$ cat config.mk
export PLATFORM = ihp-sg13g2
export DESIGN_NAME = clock_divider_prog
export DESIGN_NICKNAME = d
export VERILOG_FILES = /design/src/rtl/clkdiv_pkg.sv /design/src/rtl/clkdiv_channel.sv /design/src/rtl/clock_divider_prog.sv
export SDC_FILE = /design/constraint.sdc
export NUM_CORES = 1
export LEC_CHECK = 0
export ABC_AREA = 1
export BUFFER_PORTS_ARGS = -buffer_cell sg13g2_buf_2
export CAP_MARGIN = 0
export CORE_ASPECT_RATIO = 1.5
export CORE_MARGIN = 35
export CORE_UTILIZATION = 45
export CTS_CLUSTER_DIAMETER = 200
export DETAILED_ROUTE_END_ITERATION = 16
export HOLD_SLACK_MARGIN = 0.02
export PLACE_DENSITY_LB_ADDON = 0.2
export RECOVER_POWER = 25
export SKIP_CTS_REPAIR_TIMING = 1
export SYNTH_ARGS = -nofsm -noshare
export SYNTH_HDL_FRONTEND = slang
export SYNTH_SLANG_ARGS = --single-unit
$ cat constraint.sdc
create_clock -name clk_in -period 5.2 [get_ports clk_in]
set_input_delay 1.04 -clock clk_in [delete_from_list [all_inputs] [get_ports clk_in]]
set_output_delay 1.04 -clock clk_in [all_outputs]
set_load 0.05 [all_outputs]
$ cat src/rtl/clkdiv_pkg.sv
// Shared constants, config record and high-phase helper for the programmable
// clock divider.
package clkdiv_pkg;

  localparam int DIV_WIDTH_DEF   = 16;
  localparam int DEFAULT_DIV_DEF = 2;
  localparam int MIN_DIV         = 2;

  typedef struct packed {
    logic [DIV_WIDTH_DEF-1:0] div;
    logic                     en;
  } clkdiv_cfg_t;

  // Number of high cycles in a period of d; odd divisors get the extra high cycle.
  function automatic logic [31:0] high_count(input logic [31:0] d);
    return (d + 32'd1) >> 1;
  endfunction

endpackage

$ cat src/rtl/clkdiv_channel.sv
// One divider channel: period counter, single-entry pending update slot and
// registered clk_out/tick outputs.
module clkdiv_channel
  import clkdiv_pkg::*;
#(
  parameter int DIV_WIDTH   = DIV_WIDTH_DEF,
  parameter int DEFAULT_DIV = DEFAULT_DIV_DEF
) (
  input  logic                 clk_in,
  input  logic                 rst_n,
  input  logic                 wr_i,
  input  logic [DIV_WIDTH-1:0] cfg_div_i,
  input  logic                 cfg_en_i,
  input  logic                 sync_i,
  output logic                 pend_o,
  output logic                 clk_out_o,
  output logic                 tick_o
);

  localparam logic [DIV_WIDTH-1:0] ONE   = DIV_WIDTH'(1);
  localparam logic [DIV_WIDTH-1:0] MIN_D = DIV_WIDTH'(MIN_DIV);
  localparam logic [DIV_WIDTH-1:0] RST_D = DIV_WIDTH'(DEFAULT_DIV);

  logic [DIV_WIDTH-1:0] div_q, div_d;
  logic [DIV_WIDTH-1:0] cnt_q, cnt_d;
  logic [DIV_WIDTH-1:0] p_div_q, p_div_d;
  logic [DIV_WIDTH-1:0] wr_div;
  logic                 en_q, en_d;
  logic                 p_en_q, p_en_d;
  logic                 p_vld_q, p_vld_d;
  logic                 clk_out_q, clk_out_d;
  logic                 tick_q, tick_d;
  logic                 boundary;

  assign wr_div   = (cfg_div_i < MIN_D) ? MIN_D : cfg_div_i;
  // A disabled channel sits on a boundary every cycle, so writes land at once.
  assign boundary = !en_q || sync_i || (cnt_q == div_q - ONE);

  always_comb begin
    div_d   = div_q;
    en_d    = en_q;
    p_div_d = p_div_q;
    p_en_d  = p_en_q;
    p_vld_d = p_vld_q;
    cnt_d   = cnt_q + ONE;
    if (boundary) begin
      cnt_d   = '0;
      p_vld_d = 1'b0;
      if (wr_i) begin
        div_d = wr_div;
        en_d  = cfg_en_i;
      end else if (p_vld_q) begin
        div_d = p_div_q;
        en_d  = p_en_q;
      end
    end else if (wr_i) begin
      p_div_d = wr_div;
      p_en_d  = cfg_en_i;
      p_vld_d = 1'b1;
    end
    clk_out_d = en_d && (32'(cnt_d) < high_count(32'(div_d)));
    tick_d    = en_d && (cnt_d == '0);
  end

  always_ff @(posedge clk_in or negedge rst_n) begin
    if (!rst_n) begin
      div_q     <= RST_D;
      en_q      <= 1'b0;
      cnt_q     <= '0;
      p_div_q   <= RST_D;
      p_en_q    <= 1'b0;
      p_vld_q   <= 1'b0;
      clk_out_q <= 1'b0;
      tick_q    <= 1'b0;
    end else begin
      div_q     <= div_d;
      en_q      <= en_d;
      cnt_q     <= cnt_d;
      p_div_q   <= p_div_d;
      p_en_q    <= p_en_d;
      p_vld_q   <= p_vld_d;
      clk_out_q <= clk_out_d;
      tick_q    <= tick_d;
    end
  end

  assign pend_o    = p_vld_q;
  assign clk_out_o = clk_out_q;
  assign tick_o    = tick_q;

endmodule

$ cat src/rtl/clock_divider_prog.sv
// Multi-channel programmable clock divider: config decode, ready mux and sync
// fan-out around NUM_CH independent channels.
module clock_divider_prog
  import clkdiv_pkg::*;
#(
  parameter  int NUM_CH      = 4,
  parameter  int DIV_WIDTH   = DIV_WIDTH_DEF,
  parameter  int DEFAULT_DIV = DEFAULT_DIV_DEF,
  localparam int CH_WIDTH    = (NUM_CH > 1) ? $clog2(NUM_CH) : 1
) (
  input  logic                 clk_in,
  input  logic                 rst_n,
  input  logic                 cfg_valid,
  output logic                 cfg_ready,
  input  logic [CH_WIDTH-1:0]  cfg_ch,
  input  logic [DIV_WIDTH-1:0] cfg_div,
  input  logic                 cfg_en,
  input  logic                 sync,
  output logic [NUM_CH-1:0]    clk_out,
  output logic [NUM_CH-1:0]    tick
);

  // Handshake: a config word transfers on a rising edge where cfg_valid and
  // cfg_ready are both high; cfg_ready only depends on the addressed channel.
  logic [NUM_CH-1:0]          pend;
  logic [(1<<CH_WIDTH)-1:0]   pend_ext;
  logic                       accept;

  // Unused channel indices read as never-pending so they are accepted and dropped.
  always_comb begin
    pend_ext             = '0;
    pend_ext[NUM_CH-1:0] = pend;
  end

  assign cfg_ready = !pend_ext[cfg_ch];
  assign accept    = cfg_valid && cfg_ready;

  for (genvar i = 0; i < NUM_CH; i++) begin : g_ch
    clkdiv_channel #(
      .DIV_WIDTH   (DIV_WIDTH),
      .DEFAULT_DIV (DEFAULT_DIV)
    ) u_ch (
      .clk_in    (clk_in),
      .rst_n     (rst_n),
      .wr_i      (accept && (cfg_ch == CH_WIDTH'(i))),
      .cfg_div_i (cfg_div),
      .cfg_en_i  (cfg_en),
      .sync_i    (sync),
      .pend_o    (pend[i]),
      .clk_out_o (clk_out[i]),
      .tick_o    (tick[i])
    );
  end

endmodule

==> results of run 1 <==
==> layout by cell type (no fill, tap or decap), types with 33 or more instances in the layout <==
cell type,Yosys,final
inv_1,219,219
xnor2_1,87,87
o21ai_1,234,234
nand3_1,73,73
buf_1,79,123
buf_16,3,33
a21oi_1,91,91
nor2_1,233,233
nand2_1,471,471
nor3_1,63,63
dfrbpq_1,212,212
==> per-stage QoR <==
stage	setup WS (ps)	instance area [µm²]	util, %	std cells
after floorplan	1340	25800	-	2018
after global placement	1230	25500	45.5	2038
after detailed placement	1090	25500	45.5	2038
after CTS	1070	27000	48.2	2072
after global routing	582	27000	48.1	2072
final	1030	27000	48.1	2072
==> worst min-delay path by stage <==
| stage | endpoint | depth (start not counted) |
|---|---|---|
| after global routing | g_ch[1].u_ch.p_div_q[2] | 2 |
| after detailed placement | g_ch[2].u_ch.p_div_q[7] | 2 |
| final | g_ch[2].u_ch.p_div_q[2] | 2 |
| after CTS | g_ch[2].u_ch.p_div_q[7] | 2 |
| after global placement | g_ch[0].u_ch.p_div_q[4] | 2 |
| after floorplan | g_ch[0].u_ch.p_div_q[10] | 2 |
==> synthesized netlist by cell type (9+ instances only) <==
| library cell | number | share of area [%] |
|---|---|---|
| nand2_1 | 471 | 13 |
| o21ai_1 | 234 | 8.2 |
| nor2_1 | 233 | 6.6 |
| inv_1 | 219 | 4.6 |
| dfrbpq_1 | 212 | 40 |
| a21oi_1 | 91 | 3.2 |
| xnor2_1 | 87 | 4.9 |
| buf_1 | 79 | 2.2 |
| nand3_1 | 73 | 2.6 |
| nor3_1 | 63 | 2.2 |
| nand2_2 | 29 | 1.2 |
| nand2b_1 | 28 | 0.98 |
| nor2_2 | 24 | 1.0 |
| nor2b_1 | 24 | 0.84 |
| nand4_1 | 19 | 0.80 |
| buf_4 | 18 | 1.0 |
| xor2_1 | 16 | 0.90 |
| nor4_1 | 15 | 0.63 |
| buf_8 | 14 | 1.3 |
| inv_2 | 13 | 0.37 |
| buf_2 | 11 | 0.39 |
| nor3_2 | 9 | 0.57 |
==> report_power, final <==
group / switching, W / internal [W] / total [W]
sequential: 0.000158 / 0.00273 / 0.00289
clock: 0.000497 / 0.000925 / 0.00142
combinational: 0.000932 / 0.000575 / 0.00151
==> flip-flops by register name, summed over array words and instances, names as in the netlist <==
signal,flops
g_ch.u_ch.en_q,4
g_ch.u_ch.pend_o,4
g_ch.u_ch.p_en_q,4
g_ch.u_ch.tick_o,4
g_ch.u_ch.p_div_q,64
g_ch.u_ch.clk_out_o,4
g_ch.u_ch.div_q,64
g_ch.u_ch.cnt_q,64
==> final cells by class <==
class                      instances  area, µm²  area share (%)
multi-input combinational       1447      12700            47.1
clock buffer                      33       1500            5.54
clock inverter                     1       10.9          0.0403
inverter                         234       1320            4.87
timing repair buffer             145       1090            4.04
sequential                       212      10400            38.4
==> routing by layer <==
layer	routed length (µm)	vias up	track usage, %
Metal1	-	6669	-
Metal4	1180	4	0
Metal2	28200	5419	17.5
Metal3	19400	206	9.50
Metal5	5	-	0
==> kinds of logic (layout without fill, tap and decap cells) <==
group           after synthesis  after routing
compound gates              338            338
buf+inv                     359            413
xor+xnor                    103            103
simple gates               1006           1006
flops                       212            212
==> worst max-delay path: stages (launching register included) <==
cell      delay [ps]
dfrbpq_1         210
inv_2             60
nor3_2           140
nand4_1          250
nand3b_1         250
nor2_2           140
nand4_1          220
nor2_2           120
nand3_1          120
xnor2_1          130
nor3_2           100
nand3_1          240
nand2_2          120
buf_1            190
nand2_2           70
o21ai_1          130
nand4_1          320
nor2_2           110
nand4_1          240
nor2b_2          120
nand3_1          160
nor2_2            90
nand3_1          120
xnor2_1          150
nor2_2            50
nor2_1            70
nand2_2           60
a21oi_1           60
==> metrics.txt, run 1 <==
outcome completed; Setup TNS Final 0 ps; combinational family with the most area after synthesis simple AND/OR/NAND/NOR gates; critical path type reg -> reg; sequential element share of the synthesized area 40.2%; end point of the critical path g_ch[1].u_ch.clk_out_o; mapped cell area 25,800 µm²; Final ANT Viol Nets 0; pins over their fanout limit 0; xor-xnor portion of the synthesized cell area 5.79%; htree depth 2; max_cap viols 0; Syn. warnings 1; CTS tree done; Slew HR 84.4%; Final Setup Violations 0; Core ar. 56,100 µm²; syn_area_per_cell 12.8 µm²; drt drc 0; Die Footprint 96,500 µm²; Worst Path Arrival 4300 ps; Critical Path Sink Type flop; Post-Synthesis Cells 2,018; share of cells above drive strength 1 6.71%; critical path startpoint g_ch[1].u_ch.div_q[1]; CTS max path bufs 3; GRT Total Usage 6.57%; I/O Pins 32; first-pass GRT wire length 76,100 µm; Worst-Margin Slew 392 ps; synthesis-to-finish area growth 4.65%; flop-to-flop setup slack 1030 ps; Hold Fails Final Rpt 0; pin count of the biggest net entering global routing 9; Final Skew 7.24 ps; RSZ-0062 raised after global routing no; worst vdd rail ir drop 4.36 mV; drt pass-1 iters 5; reg2reg path depth 27; Worst Hold Class reg -> reg; CP max FO 8; Hold WS 286 ps; Synth cell types 35; post-synthesis register bit count 212; fill cell count 3,440; Total Wirelength 48,700 µm; clock root buffer buf_16; synthesized net count 2,041; row cnt 76; initial antenna violation count 0; via count 12,300; highest clock rate 240 MHz; ys flop type dfrbpq_1; r2r startpoint g_ch[1].u_ch.div_q[1]; Die Width 266 µm; PwrDens 215 nW/µm²; drt initial violations 543; Sink Count 212; Initial Util 46.0%; Req. time, crit path 5330 ps; startpoint types flop; P_leak 1930 nW; drt wl/cell 23.5 µm; worst hold start g_ch[2].u_ch.p_div_q[2]; Worst-Skew Late Latency 260 ps; Placer Congestion 0.492; PortBufs 31; post-synthesis compound-gate area fraction 12.0%; vias per cell 5.94; simple-gate area share of the yosys netlist 31.4%; post-synthesis mux area share 0%; r2r endpoint g_ch[1].u_ch.clk_out_o; fin nets 2,095; Ant. Diodes 0; Tapcells 0; vias in the first global route 11,900; Slew Limit Fails 0; Clk pin slew, worst setup/hold paths 30 ps; Tcrit/Tclk final 80.3%; Min Clock Period, post-route 4170 ps; detailed placement HPWL 38,400 µm; Pwr Total 0.00582 W; die height 363 µm; total CTS buffers 32; gr ovfl total 0
(Power assumes the default switching activity.)
==> inputs of run 2 (changes only) <==
--- a/config.mk
+++ b/config.mk
@@ -5,7 +5,7 @@
 export SDC_FILE = /design/constraint.sdc
 export NUM_CORES = 1
 export LEC_CHECK = 0
-export ABC_AREA = 1
+export ABC_AREA = 0
 export BUFFER_PORTS_ARGS = -buffer_cell sg13g2_buf_2
 export CAP_MARGIN = 0
 export CORE_ASPECT_RATIO = 1.5
==> constraint.sdc (replaced) <==
create_clock -name clk_in -period 4.3 [get_ports clk_in]
set_input_delay 0.86 -clock clk_in [delete_from_list [all_inputs] [get_ports clk_in]]
set_output_delay 0.86 -clock clk_in [all_outputs]
set_load 0.05 [all_outputs]
==> metrics.txt, run 2 <==
outcome completed; Tcrit/Tclk final 87.0%; critical path type reg -> reg; PwrDens 235 nW/µm²; final instance area 28,200 µm²; GRT Total Usage 7.06%; gr ovfl total 0; P_leak 2150 nW; Worst-Margin Slew 467 ps; detailed placement HPWL 44,800 µm; Worst-Skew Late Latency 260 ps; Sink Count 212; commonest non-fill, non-tap cell in the layout dfrbpq_1; vias per cell 6.94; clock root buffer buf_16; r2r endpoint g_ch[0].u_ch.clk_out_o; Worst Hold Class reg -> reg; FF/Latch Area 10,400 µm²; fin cells 1,908; row cnt 79; top cells by area in the synthesized netlist dfrbpq_1, mux2_1, o21ai_1, buf_1, nor2_1; Core ar. 60,600 µm²; most frequent cell after synthesis dfrbpq_1; Total Wirelength 56,600 µm; Req. time, crit path 4410 ps; synthesis-to-finish area growth 1.10%; RSZ-0062 raised after global routing no; drt initial violations 795; Setup TNS Final 0 ps; first-pass GRT wire length 86,900 µm; Final Skew 6.67 ps; highest clock rate 267 MHz; Metal2 WL 32,400 µm; Post-Synthesis Cells 1,987; Slew HR 81.4%; Pwr Total 0.00664 W; fin nets 1,931; sequential element share of the synthesized area 37.2%; die height 375 µm; Initial Util 46.0%; Die Width 273 µm; max_cap viols 0; Die Footprint 102,000 µm²; most frequent cells in the layout dfrbpq_1, o21ai_1, nor2_1, inv_1, nand2_1; syn_area_per_cell 14.0 µm²; CTS tree done; post-synthesis register bit count 212; Final Setup Violations 0; mapped cell area 27,900 µm²; Worst Path Arrival 3850 ps; pin count of the biggest net entering global routing 9; Min Clock Period, post-route 3740 ps; via count 13,200; Clk pin slew, worst setup/hold paths 30 ps; drt wl/cell 29.7 µm; Slew Limit Fails 0; setup ws final 558 ps; vias in the first global route 12,700; pins over their fanout limit 0; worst vdd rail ir drop 5.41 mV; reg2reg path depth 20; CTS max path bufs 3; flop-to-flop setup slack 560 ps; end of the worst hold path g_ch[2].u_ch.p_div_q[5]; Post-DP Area 26,700 µm²; top-area cell type share of the netlist area 37.2%; initial antenna violation count 0; share of cells above drive strength 1 4.56%; Ant. Diodes 0; ys flop type dfrbpq_1; Hold Fails Final Rpt 0; PortBufs 31; Setup WS pre-CTS 437 ps; CP max FO 7; r2r startpoint g_ch[0].u_ch.div_q[2]; total CTS buffers 32; most frequent cells after synthesis dfrbpq_1, buf_1, o21ai_1; Tapcells 0; DP Cell Count 1,874; htree depth 2; WL Metal3 22,200 µm; Hold Path Depth 2; DR WL Metal4 2080 µm; drt drc 0; worst hold start g_ch[2].u_ch.p_div_q[5]; Critical Path Sink Type flop; I/O Pins 32; Syn. warnings 1; Synth cell types 37; startpoint types flop; Placer Congestion 0.486; Final ANT Viol Nets 0; synthesized net count 2,010; drt pass-1 iters 4; fill cell count 3,688; multi-input logic area 14,400 µm²; leading area contributor after synthesis dfrbpq_1; Largest regs g_ch.u_ch.cnt_q (64), g_ch.u_ch.div_q (64), g_ch.u_ch.p_div_q (64)
-- run 2: worst max-delay path, stage by stage (launching register included) --
cell and delay (ps):
dfrbpq_1 220, nor2_1 130, nand4_1 280, nor2_1 120
mux2_1 140, nand4_1 150, nor4_2 210, a21o_1 190
buf_1 160, buf_1 170, nand4_1 140, nand3_1 160
nand3_1 240, nor2_2 200, and3_1 230, nand2_1 120
nor4_1 260, nor4_2 110, nor2b_1 90, a221oi_1 150
a221oi_1 130
-- run 2: cell type report --
class,instances,area share (%)
multi-input cells,1369,51.0
flip-flops and latches,212,36.8
clock buffers,33,5.31
clock inverters,1,0.0386
repair buffers,154,4.16
inverters,139,2.68
-- run 2: stage by stage --
stage          hold slack [ps]  util (%)
2_1_floorplan              260         -
3_3_place_gp               273      44.0
3_5_place_dp               286      44.0
4_1_cts                    294      46.5
5_1_grt                    302      46.5
6_report                   293      46.5
-- run 2: kinds of logic (layout without fill, tap and decap cells) --
kind of cell	Yosys count	after routing	synth area share, %
DFF	212	212	37.2
xor gates and xnor gates	114	114	5.93
buffers and inverters	406	327	11.2
and+or+nand+nor	790	790	26.0
AOI/OAI and AO/OA	370	370	13.4
muxes	95	95	6.25
-- run 2: how the worst max path moves through the flow --
stage,startpoint,depth (start not counted),to,slack (ps)
6_report,g_ch[0].u_ch.div_q[2],20,g_ch[0].u_ch.clk_out_o,560
3_3_place_gp,cfg_ch[0],19,g_ch[3].u_ch.clk_out_o,500
5_1_grt,g_ch[0].u_ch.div_q[2],20,g_ch[0].u_ch.clk_out_o,270
2_1_floorplan,cfg_ch[1],23,g_ch[3].u_ch.clk_out_o,960
4_1_cts,g_ch[0].u_ch.div_q[2],20,g_ch[0].u_ch.clk_out_o,600
3_5_place_dp,cfg_ch[1],17,g_ch[3].u_ch.clk_out_o,440
-- run 2: report_power, final --
part / internal, W / switching [W] / total (W)
Combinational: 0.000642 / 0.000824 / 0.00147
Sequential: 0.00319 / 0.000255 / 0.00344
Clock: 0.00112 / 0.000608 / 0.00173
Total: 0.00495 / 0.00169 / 0.00664
-- run 2: per-layer routing --
metal   vias up  share of wire [%]  global-route usage [%]
Metal4        2                3.7                   0.115
Metal2     6225                 57                    19.1
Metal5        -              0.023                       0
Metal3      335                 39                    9.89
Metal1     6679                  -                       -
